[src/rtl/dcj11_pkg.sv]
// dcj11_pkg: shared definitions for the DCJ11 DAL/AIO bus initiator.
// Holds the AIO cycle codes, the bank-select codes, the initiator state type,
// and the packing of the high address word onto the DAL.
package dcj11_pkg;

    localparam logic [3:0] NIO           = 4'b1111;
    localparam logic [3:0] GP_READ       = 4'b1110;
    localparam logic [3:0] INTERRUPT_ACK = 4'b1101;
    localparam logic [3:0] REQUEST_READ  = 4'b1100;
    localparam logic [3:0] RMW_NOLOCK    = 4'b1011;
    localparam logic [3:0] RMW_BUSLOCK   = 4'b1010;
    localparam logic [3:0] DATA_READ     = 4'b1001;
    localparam logic [3:0] DEMAND_READ   = 4'b1000;
    localparam logic [3:0] GP_WRITE      = 4'b0101;
    localparam logic [3:0] BYTE_WRITE    = 4'b0011;
    localparam logic [3:0] WORD_WRITE    = 4'b0001;

    localparam logic [1:0] BS_MEM = 2'b00;
    localparam logic [1:0] BS_SYS = 2'b01;
    localparam logic [1:0] BS_EXT = 2'b10;
    localparam logic [1:0] BS_INT = 2'b11;

    typedef enum logic [2:0] {
        S_IDLE,
        S_ADDR_LO,
        S_ADDR_HI,
        S_STB,
        S_REC
    } state_t;

    // High address word: addr[20] on DAL0, bank select on DAL7:6,
    // addr[21] on DAL8, addr[19:16] on DAL12:9, everything else zero.
    function automatic logic [15:0] pack_dal_hi(input logic [21:0] addr, input logic [1:0] bs);
        return {3'b000, addr[19:16], addr[21], bs[1], bs[0], 5'b00000, addr[20]};
    endfunction

endpackage

[src/rtl/dcj11_bus_initiator.sv]
// dcj11_bus_initiator: CPU-side bus-cycle initiator for the DCJ11 DAL/AIO bus.
// Ports:
//   clk, rst                        bus clock, asynchronous active-high reset
//   req_valid/req_ready             request handshake (accepted when both high)
//   req_aio, req_bs, req_addr, req_wdata  latched request fields
//   rsp_valid, rsp_rdata, rsp_nxm   one-cycle completion with read data / NXM flag
//   ale_n, sctl_n, bufctl_n, aio    bus control pins
//   dal_o, dal_oe, dal_i            multiplexed DAL drive, enable and sample
//   nxm_n                           non-existent-memory abort input
module dcj11_bus_initiator
    import dcj11_pkg::*;
#(
    parameter int T_LO  = 2,
    parameter int T_HI  = 2,
    parameter int T_STB = 4,
    parameter int T_REC = 2
) (
    input  logic        clk,
    input  logic        rst,
    input  logic        req_valid,
    output logic        req_ready,
    input  logic [3:0]  req_aio,
    input  logic [1:0]  req_bs,
    input  logic [21:0] req_addr,
    input  logic [15:0] req_wdata,
    output logic        rsp_valid,
    output logic [15:0] rsp_rdata,
    output logic        rsp_nxm,
    output logic        ale_n,
    output logic        sctl_n,
    output logic        bufctl_n,
    output logic [3:0]  aio,
    output logic [15:0] dal_o,
    output logic        dal_oe,
    input  logic [15:0] dal_i,
    input  logic        nxm_n
);

    state_t      state, state_n;
    logic [3:0]  cnt, cnt_n;
    logic [3:0]  aio_q;
    logic [1:0]  bs_q;
    logic [21:0] addr_q;
    logic [15:0] wdata_q;
    logic [15:0] rdata_q;
    logic        nxm_q;
    logic        rsp_pend;
    logic        last;
    logic        rd;
    logic        gp;
    logic        accept;

    assign last   = cnt == 4'd1;
    assign rd     = aio_q[3];
    assign gp     = aio_q == GP_READ || aio_q == GP_WRITE;
    assign accept = state == S_IDLE && req_valid;

    assign rsp_valid = rsp_pend;
    assign rsp_rdata = rdata_q;
    assign rsp_nxm   = rsp_pend & nxm_q;

    always_comb begin
        state_n   = state;
        cnt_n     = cnt - 4'd1;
        req_ready = 1'b0;
        ale_n     = 1'b1;
        sctl_n    = 1'b1;
        bufctl_n  = 1'b1;
        aio       = NIO;
        dal_o     = 16'h0000;
        dal_oe    = 1'b0;
        case (state)
            S_IDLE: begin
                req_ready = 1'b1;
                cnt_n     = cnt;
                // NIO skips the bus entirely and responds from a one-cycle REC.
                if (req_valid) begin
                    state_n = req_aio == NIO ? S_REC : S_ADDR_LO;
                    cnt_n   = req_aio == NIO ? 4'd1 : 4'(T_LO);
                end
            end
            S_ADDR_LO: begin
                ale_n  = 1'b0;
                aio    = aio_q;
                dal_oe = 1'b1;
                dal_o  = gp ? {8'h00, addr_q[7:0]} : addr_q[15:0];
                if (last) begin
                    state_n = S_ADDR_HI;
                    cnt_n   = 4'(T_HI);
                end
            end
            S_ADDR_HI: begin
                ale_n  = 1'b0;
                aio    = aio_q;
                dal_oe = 1'b1;
                dal_o  = pack_dal_hi(addr_q, bs_q);
                if (last) begin
                    state_n = S_STB;
                    cnt_n   = 4'(T_STB);
                end
            end
            S_STB: begin
                ale_n    = 1'b0;
                sctl_n   = 1'b0;
                aio      = aio_q;
                dal_oe   = ~rd;
                bufctl_n = ~rd;
                dal_o    = rd ? 16'h0000 : wdata_q;
                if (last) begin
                    state_n = S_REC;
                    cnt_n   = 4'(T_REC);
                end
            end
            S_REC: begin
                if (last) state_n = S_IDLE;
            end
            default: state_n = S_IDLE;
        endcase
    end

    always_ff @(posedge clk or posedge rst) begin
        if (rst) begin
            state    <= S_IDLE;
            cnt      <= 4'd0;
            aio_q    <= NIO;
            bs_q     <= BS_MEM;
            addr_q   <= 22'd0;
            wdata_q  <= 16'h0000;
            rdata_q  <= 16'h0000;
            nxm_q    <= 1'b0;
            rsp_pend <= 1'b0;
        end else begin
            state    <= state_n;
            cnt      <= cnt_n;
            rsp_pend <= state_n == S_REC && state != S_REC;
            if (accept) begin
                aio_q   <= req_aio;
                bs_q    <= req_bs;
                addr_q  <= req_addr;
                wdata_q <= req_wdata;
                nxm_q   <= 1'b0;
                if (req_aio == NIO) rdata_q <= 16'h0000;
            end
            if (state == S_STB) begin
                if (!nxm_n) nxm_q <= 1'b1;
                // The response word is settled on the last strobe edge so it
                // appears together with rsp_valid and then holds.
                if (last) rdata_q <= (rd && nxm_n && !nxm_q) ? dal_i : 16'h0000;
            end
        end
    end

endmodule

[config.mk]
export PLATFORM = asap7
export DESIGN_NAME = dcj11_bus_initiator
export DESIGN_NICKNAME = d
export VERILOG_FILES = /design/src/rtl/dcj11_pkg.sv /design/src/rtl/dcj11_bus_initiator.sv
export SDC_FILE = /design/constraint.sdc
export NUM_CORES = 1
export LEC_CHECK = 0
export BUFFER_PORTS_ARGS = -buffer_cell BUFx2_ASAP7_75t_R
export CORE_UTILIZATION = 54
export CORNER = BC
export DETAILED_ROUTE_END_ITERATION = 6
export PLACE_DENSITY = 0.87
export SETUP_SLACK_MARGIN = 10.0
export SYNTH_ARGS = -nofsm -noshare
export SYNTH_HDL_FRONTEND = slang
export SYNTH_SLANG_ARGS = --single-unit
[constraint.sdc]
# times in ps, capacitances in fF
create_clock -name clk -period 230 [get_ports clk]
set_input_delay 0 -clock clk [delete_from_list [all_inputs] [get_ports clk]]
set_output_delay 0 -clock clk [all_outputs]
set_load 5 [all_outputs]
### Word level (Yosys, flattened, before mapping)

Cells that the tools add are included.

* flip-flop bits (word level): 69
* logic and storage cells: 62
* input port bits: 64

* reductions and logical operators: 10
* muxes and demuxes: 29
* bitwise operators: 2
* add/subtract/negate cells: 1
* eq/ne operators: 11

Operators by type and width (number)
* $mux 16: 7
* $pmux 16 s3: 1
* $mux 3: 6
* $mux 4: 4
* $pmux 3 s5: 1
* $pmux 4 s3: 1
* $eq 4x4->1 const B: 2
* $mux 1: 7
* $eq 3x2->1 const B: 2
* $eq 3x3->1 const B: 2
* $eq 4x1->1 const B: 1
* $eq 4x3->1 const B: 1
* $logic_and 1x1->1: 4
* $reduce_or 2->1: 2
* $sub 4x1->4 const B: 1
* $eq 3x1->1 const B: 1
* $logic_not 3->1: 1
* $ne 3x3->1 const B: 1
* $reduce_or 3->1: 1
* $mux 2: 1
* $ne 2x2->1 const B: 1
* $pmux 1 s2: 1
* $and 1x1->1: 1
* $logic_not 1->1: 1
* 2 further kinds: 2

### Depth between registers and ports, before layout

Gate-level depths: netlist of the first run.

* word-level depth: 6
* gate-level depth with buffers: 7

### Worst setup path after synthesis of the first run

No wires, ideal clock.

* path kind: reg2reg
* from: register state[2]
* to: register rdata_q[5] (netlist: rsp_rdata[5])
* slack: 40.9 ps
* path buffers: 2
* data required time: 215.1 ps
* setup time: 14.9 ps
* data arrival time: 174.2 ps
* cell stages (with the launch flop): 6
* cell sequence: DFFASRHQNx1 > BUFx8 > AND3x2 > AND5x1 > BUFx6f > AO22x1

* longest elaborated chain between the ends: 5
* elaborated cells between the ends (all ways): 6
* those cells by class: eq/ne: 1; mux: 3; reduce/logical: 2

RTL lines
* start: declaration: RTL line dcj11_bus_initiator.sv:39 `state_t state, state_n;`
* start signal: assignment: RTL line dcj11_bus_initiator.sv:133 `state <= state_n;`
* $logic_not 3->1: RTL line dcj11_bus_initiator.sv:56 `assign accept = state == S_IDLE && req_valid;`
* $logic_and 1x1->1: RTL line dcj11_bus_initiator.sv:56
* $mux 16: RTL line dcj11_bus_initiator.sv:136 `if (accept) begin`
* $mux 16: RTL line dcj11_bus_initiator.sv:148 `if (last) rdata_q <= (rd && nxm_n && !nxm_q) ? dal_i : 16'h0000;`
* $mux 16 *: RTL line dcj11_bus_initiator.sv:144 `if (state == S_STB) begin`
* end signal: assignment: RTL line dcj11_bus_initiator.sv:148
* end: declaration: RTL line dcj11_bus_initiator.sv:45 `logic [15:0] rdata_q;`

Every way passes the cells marked *; elsewhere a longest branch is shown, timed or not.
A chain may end at the register's enable or synchronous reset.

### Worst setup path in the final report of the first run

* from: register state[0]
* to: output dal_o[8]

* longest elaborated chain between the ends: 2
* elaborated cells between the ends (all ways): 4
* those cells by class: eq/ne: 3; mux: 1

RTL lines
* $eq 3x2->1 / $eq 3x1->1 (equally long branches): RTL line dcj11_bus_initiator.sv:72 `case (state)`
* $pmux 16 s3 *: RTL line dcj11_bus_initiator.sv:72
* end: declaration: RTL line dcj11_bus_initiator.sv:33 `output logic [15:0] dal_o,`

Marked as above.

==> impl_summary.md, run 1 <==
Timing
The share of the clock period used by the worst path is 96.6%. The tightest hold path in the finished design has a slack of -0.616 ps. The final max-slew violation count is 0. Setup repair after global routing could not meet its margin everywhere.

The minimum clock period after layout is 222 ps. The final setup TNS is 0 ps. Setup violations remaining at the end of the flow were counted as 0. The maximum frequency from static timing analysis is 4.50 GHz. Across the routed clock network, the largest skew measured is 5.17 ps. The final count of hold timing violations is 4.

The actual transition at the worst max-transition pin is 128 ps. The worst pin sits at a relative slew slack of 60.0%.

Routing
The wire length per cell is 2.30 um. Once detail routing completed, the nets flagged for antenna violations numbered 0. The first routing iteration left 85 violations. After detailed routing, the wire length on M2 is 502 um. The routed layout has 5,532 vias. The routed wire length on M4 is 278 um. Wires add up to 1890 um. Detailed routing placed a total of 988 um of wire on M3.

The DRC violation count after routing is 0. The via-per-instance ratio is 6.75. The first detailed-routing pass took 4 iterations.

Power
The share of total power dissipated in sequential elements is 28.9%. The internal power component is 1.78 mW. Combinational cells account for 61.3% of the total power. Power spread over the standard cell area amounts to 36,800 mW/mm^2. For this design the static power due to leakage is 44.0 nW. The switching power share of the total is 41.9%. The clock network fraction of total power is 9.7%. Summed over all nets, the switching power comes to 1.28 mW. After layout, the design draws a total of 3.06 mW. Across the VDD grid, the largest voltage drop is 0.0132 V.

Clock tree
The CTS tree is done. Buffers inserted during clock tree synthesis total 9. The maximum clock path buffer count is 2. The clock tree synthesis step divided the H-tree into 3 levels. The root buffer cell chosen for the clock tree is BUFx2. Clock latency on the worst-skew pair, taken at its later pin, is 49 ps.

The sink count of the clock tree is 69. The clock-pin slew on the worst setup and hold paths is 29 ps.

Synth
For this run, the number of Yosys warnings is 1. The fraction of post-synthesis cell area in the top cell type by area is 52.3%. After synthesis the cells add up to 50.0 sq um. The flip-flop and latch count after synthesis is 69. The fraction of registers with async set or reset after synthesis is 100%. The most area-hungry cell type in the Yosys netlist is DFFASRHQNx1. Ranked by instance count, the synthesized netlist is headed by DFFASRHQNx1, INVx1, OA21x2, NAND2x1, OR3x1.

The primary flip-flop cell chosen by synthesis mapping is DFFASRHQNx1. Dividing the synthesized area by the synthesized cell count gives 0.159 sq um. The netlist uses 38 different library cells. By area the synthesized netlist is led by DFFASRHQNx1, OA21x2, NAND2x1. The number of cells produced by synthesis is 314. Summing the sequential cell areas from Yosys gives 52.3% of the chip area.

The most common cell in the netlist is DFFASRHQNx1.

GRT
The number of global-route vias before repair is 4,303. The total overflow left after global routing is 0. The first global-routing pass estimated 2120 um of wire. Entering global routing, the biggest net connects 37 pins. The total global routing track utilization is 12.2%.

Worst setup path
In this run the worst setup path begins at state[0]$_DFF_PP0_. For the worst flop-to-flop path, the logic depth is 7. The critical register-to-register path endpoint is addr_q[2]$_DFFE_PP0P_. At the worst endpoint, the arrival time is 222 ps. The endpoint type of the worst setup path is an output pin. The critical path capture point is dal_o[8].

The required time of the critical path is 230 ps. The worst setup path is of the reg -> out kind. The source of the worst register-to-register timing path is state[0]$_DFF_PP0_.

The worst setup path is launched from a flip-flop. The peak fanout along the critical path is 5. The flop-to-flop setup slack is 17 ps.

Floorplan
The horizontal die dimension is 11.6 um. The total I/O pin count is 107. The area inside the core boundary is 90.3 sq um. The number of placement rows is 35. The chip height is 11.6 um. The initial utilization of the core area, before any placement, comes to 55.4%. The die covers 135 sq um.

Cells and area
0 antenna diodes ended up in the layout. The post-route netlist has 63.1% of its cells at a drive strength greater than 1. The area growth from synthesis to final layout is 66.4%.

The final layout contains 809 nets.

Hold path
The class of the tightest hold or removal check is in -> async.

Placed design
The global placement routability congestion is 0.595. The post-detailed-placement half-perimeter wirelength is 761 um. The number of I/O port buffers is 106.

Outcome
The checks that failed: hold timing. The run finished, with violations left.

Job
Max-cap violations in this run came to 0.
sequential cells by signal, summed over array words and instances (netlist names), 2 cells and up:
signal and count:
addr_q 22, bs_q 2, aio_q 4, cnt 4, rsp_rdata 16, state 3, wdata_q 16
power groups by stage:
| stage | sequential, mW | clock [mW] | combinational, mW |
|---|---|---|---|
| 6_report | 0.886 | 0.297 | 1.88 |
| 5_1_grt | 0.890 | 0.305 | 1.91 |
| 4_1_cts | 0.864 | 0.285 | 1.57 |
| 3_5_place_dp | 0.889 | 0 | 1.37 |
| 3_3_place_gp | 0.887 | 0 | 1.36 |
| 2_1_floorplan | 0.864 | 0 | 1.13 |
critical path: stages (launching register included):
cell and delay [ps]:
DFFASRHQNx1 61, INVx2 16, OR3x4 42, OAI22x1 15, AO31x2 21, BUFx3 17
layer usage:
layer  global-route usage (%)  up-vias  part of all wire (%)
M6                          0        0                     0
M1                          -     1864                     -
M3                       26.6      697                    52
M5                       4.65        0                   6.3
M7                          0        -                     0
M2                       24.7     2842                    27
M4                       3.67      129                    15
layout by cell type (no fill, tap or decap), drive strengths merged:
master     synthesis  final
NOR2               2      2
OA211              1      1
OAI21              2      2
AO21               6      6
OA21              45     45
NAND3              1      1
INV               47     52
OR3               20     21
AND2               5      5
AND4               2      2
AO22              16     16
OAI22             12     12
NAND2             40     40
AO32               3      3
XOR2               1      1
AND3               4      4
DFFASRHQN         69     69
AOI21              2      2
AOI211             1      1
AOI22              1      1
BUF               19    380
AO31               5      5
AND5               2      2
OR4                1      2
XNOR2              2      2
OA33               1      1
OA222              3      3
TIEHI              1     69
through the flow:
stage	cell area, sq um	util, %	hold WS (ps)	cells	setup slack, ps
floorplan	53.0	-	-5.11	382	40.9
global placement	61.7	68.3	8.82	545	15.8
detailed placement	61.7	68.3	9.12	545	11.3
CTS	72.7	80.5	-34.1	688	9.01
global route	83.2	92.2	-3.38	820	5.04
finish	83.2	92.2	-0.616	820	7.74
logic make-up (layout without fill, tap and decap cells):
group,count (synthesis),after routing,share of synthesized area (%)
AO/OA/AOI/OAI,98,98,24.3
AND/OR/NAND/NOR,77,79,14.5
flip-flops,69,69,52.3
buffers and inverters,66,432,7.87
XOR/XNOR,3,3,0.962
other,1,69,0.0874
worst min-delay path by stage:
stage | startpoint | end | slack, ps | cells past startpoint
after CTS | req_wdata[12] | wdata_q[12]$_DFFE_PP0P_ | -34 | 2
after global routing | rst | rsp_rdata[8]$_DFF_PP0_ | -3 | 4
after detailed placement | nxm_n | nxm_q$_DFF_PP0_ | 9 | 2
after global placement | nxm_n | nxm_q$_DFF_PP0_ | 9 | 2
final | rst | rsp_rdata[8]$_DFF_PP0_ | -0.6 | 4
after floorplan | nxm_n | nxm_q$_DFF_PP0_ | -5 | 1
timing repair:
action / 4_1_cts / 5_1_grt
resized for setup: 3 / 28
pin swaps: 2 / 8
cloned: 2 / 0
endpoints found under the hold margin: 98 / 94
hold buffers: 116 / 123
setup endpoints to repair: 33 / 32
setup buffers: 9 / 9
layout make-up:
| class | instances | area (sq um) |
|---|---|---|
| Inverter | 47 | 2.19 |
| Clock buffer | 11 | 1.06 |
| Tap cell | 70 | 2.04 |
| Tie cell | 69 | 3.02 |
| Timing Repair Buffer | 369 | 28.1 |
| Clock inverter | 5 | 0.394 |
| Fill cell | 255 | 7.09 |
| Multi-Input combinational cell | 180 | 20.3 |
| Sequential cell | 69 | 26.2 |
No activity file was read; power rests on OpenSTA's default activity.
==> inputs of run 2 (changes only) <==
--- a/config.mk
+++ b/config.mk
@@ -6,10 +6,11 @@
 export NUM_CORES = 1
 export LEC_CHECK = 0
 export BUFFER_PORTS_ARGS = -buffer_cell BUFx2_ASAP7_75t_R
+export CAP_MARGIN = 5
 export CORE_UTILIZATION = 54
 export CORNER = BC
 export DETAILED_ROUTE_END_ITERATION = 6
-export PLACE_DENSITY = 0.87
+export PLACE_DENSITY_LB_ADDON = 0.05
 export SETUP_SLACK_MARGIN = 10.0
 export SYNTH_ARGS = -nofsm -noshare
 export SYNTH_HDL_FRONTEND = slang
==> run 2 against run 1 <==
- the run now ends clean
- die area stayed put
- power decreased by 6.3%
- largest cell class is now sequential cells
- fmax grew 2.1%
- critical path type unchanged
- highest routed layer unchanged
==> impl_summary.md, run 2 (same netlist as run 1, synthesis figures left out) <==
GRT
The first global-routing pass estimated 1920 um of wire. For this run, global-route usage on M2 was measured as 23.4%. The M4 global-route usage is 4.46%. In the global route stage, M3 resource usage came out at 22.0%. For this run, the total global-route usage over all layers was measured as 11.0%. The total global routing overflow is 0.

The maximum number of pins on one net before global-route repair is 39. The most congested layer reported by global routing is M2. The number of global-route vias before repair is 4,153.

Routing
The wire length per cell is 1.93 um. In this run, the number of DRC markers left after iteration 0 of detailed routing was 120. After detailed routing, the number of remaining DRC violations is 0. The routed via count is 5,081. After detailed routing, the M3 layer carries 795 um of wire. The number of nets with antenna violations after routing is 0. Summed over all layers, the routed wires come to 1510 um.

Dividing the detail-routed via count by the number of cells gives 6.47. The routed wire length on M4 is 192 um. The detailed router put a total of 443 um of wire on M2. The count of TritonRoute iterations in the first routing pass is 4.

Cells and area
After routing the design area is 79.9 sq um. The number of flip-flops in the largest register is 22. The number of nets in the finished design is 776. The fraction of layout instances using a drive strength above 1 is 60.8%. The area growth from synthesis to layout is 59.7%. The top cell types in the final layout, fill and taps aside, are BUFx2, DFFASRHQNx1, TIEHIx1.

The repair_antennas step left the layout with diodes totalling 0. Leaving out fill and tap cells, the most frequent cell in the layout is BUFx2. The register with the most flip-flops is addr_q.

Timing
Of the available clock period, the critical path in the final layout requires 94.7%. The worst setup margin is 12.3 ps. Subtracting the final worst setup slack from the clock period gives 218 ps. Static timing analysis puts the maximum clock frequency at 4.59 GHz. Setup violations remaining at the end of the flow were counted as 0. The final count of hold timing violations is 0. The final max-slew violation count is 0. The relative max-transition margin is 56.6%. The maximum clock skew at final layout is 3.64 ps. The actual transition at the worst max-transition pin is 139 ps. Setup repair after global routing could not meet its margin everywhere. Setup total negative slack on the finished layout was measured at 0 ps.

Clock tree
In this run, CTS created clock tree buffers numbering 9. The sink count of the clock tree is 69. CTS placed an instance of BUFx2 at the clock tree root. The clock-pin slew on the worst setup and hold paths is 24 ps. The maximum clock path buffer count is 2. The H-tree was split into 3 levels. The clock latency on the worst-skew pair is 46 ps.

The CTS tree is done.

Worst setup path
The peak fanout along the critical path is 6. The cell type of the slowest stage on the worst timing path is DFFASRHQNx1. The launching element type of the critical path is a flip-flop. Data on the critical path arrives at its endpoint at 218 ps.

The worst setup path is of the reg -> out kind. The worst setup path is captured at an output pin. The critical path goes through BUFx3, INVx2, AND3x2, AND2x2, AO32x1, BUFx2. In this run the critical register-to-register path is launched from cnt[0]$_DFFE_PP0P_.

For the worst setup path, the data required time is 230 ps. The maximum single-stage delay on the critical path is 48 ps. The start point of the critical path is state[0]$_DFF_PP0_.

Floorplan
In this run the vertical extent of the chip is 11.6 um. Row generation in the floorplan step produced 35 rows. The core region is 90.3 sq um. The die covers 135 sq um.

107 I/O pins were placed. The horizontal die dimension is 11.6 um. The initial utilization of the core area, before any placement, comes to 55.4%.

Hold path
The class of the tightest hold or removal check is in -> async.

Power
For this design the static power due to leakage is 40.8 nW. The internal portion of the total power is 1.69 mW. The clock network is responsible for 9.6% of the overall power. The logic gate share of total power is 60.0%. IR analysis of the VDD net gives a maximum drop of 0.0138 V. Power spread over the standard cell area amounts to 35,900 mW/mm^2. The analysis attributes to net switching a power of 1.18 mW. The power share of the sequential group is 30.4%. In this run switching power makes up 41.1% of total power.

Placed design
The congestion estimate from routability-driven global placement came to 0.570. The placed instances occupy a cell area of 61.8 sq um. The number of I/O port buffers is 106.

Timing analysis after detailed placement gives a worst setup slack of 9.37 ps. The post-detailed-placement half-perimeter wirelength is 767 um.

Outcome
The run finished with clean final reports.

Job
Across the run, the number of max-cap violations was 0.
## run 2: cell types whose count changed in the layout (fill, tap and decap cells not counted), sizes merged
cell / change
BUF: -31
INV: -4
## run 2: area by class of cell
type	count	area, sq um
Tap cell	70	2.04
Inverter	47	2.16
Timing Repair Buffer	336	25.0
Multi-Input combinational cell	180	20.2
Clock buffer	13	1.25
Tie cell	69	3.02
Fill cell	296	10.4
Clock inverter	1	0.0729
Sequential cell	69	26.2
## run 2: routing by layer
layer,vias to the layer above,share of wire (%)
M1,1796,-
M2,2687,29
M3,510,53
M4,88,13
M5,0,5.4
M6,0,0
M7,-,0
## run 2: repair_timing
item,CTS,global route
cloned,1,1
pin swaps,1,2
resized for setup,2,6
endpoints found under the setup margin,32,31
hold endpoints to repair,99,80
hold buffers,116,99
setup buffers,7,1
## run 2: stage by stage
stage	instances	power, mW	utilization (%)	hold WS, ps
global route	785	2.94	88.5	-0.201
CTS	684	2.69	80.1	-33.0
finish	785	2.87	88.5	0.401
detailed placement	546	2.26	68.4	8.87
global placement	546	2.25	68.4	8.87
floorplan	382	2.00	-	-5.11
## run 2: worst paths after layout
check                                          end  slack [ps]  cells past startpoint
max                                      dal_o[13]          12                      6
min                          addr_q[0]$_DFFE_PP0P_         0.4                      4
max reg2reg                rsp_rdata[10]$_DFF_PP0_          19                      4
min reg2reg                 rsp_rdata[0]$_DFF_PP0_          50                      2
max in group asynchronous   rsp_rdata[9]$_DFF_PP0_         153                      5
min in group clk            wdata_q[9]$_DFFE_PP0P_           1                      5
## run 2: critical path: cells and delay by family (launching register included)
kind / cells / cell delay, ps
flip-flops: 1 / 48
buffers and inverters: 3 / 51
AND/OR/NAND/NOR: 2 / 50
AO/OA/AOI/OAI: 1 / 20
## run 2: power by group through the flow
stage               registers, mW  clock network [mW]  logic, mW
detailed placement          0.892                   0       1.37
global placement            0.889                   0       1.36
floorplan                   0.864                   0       1.13
finish                      0.873               0.275       1.72
CTS                         0.863               0.270       1.56
global route                0.881               0.286       1.77
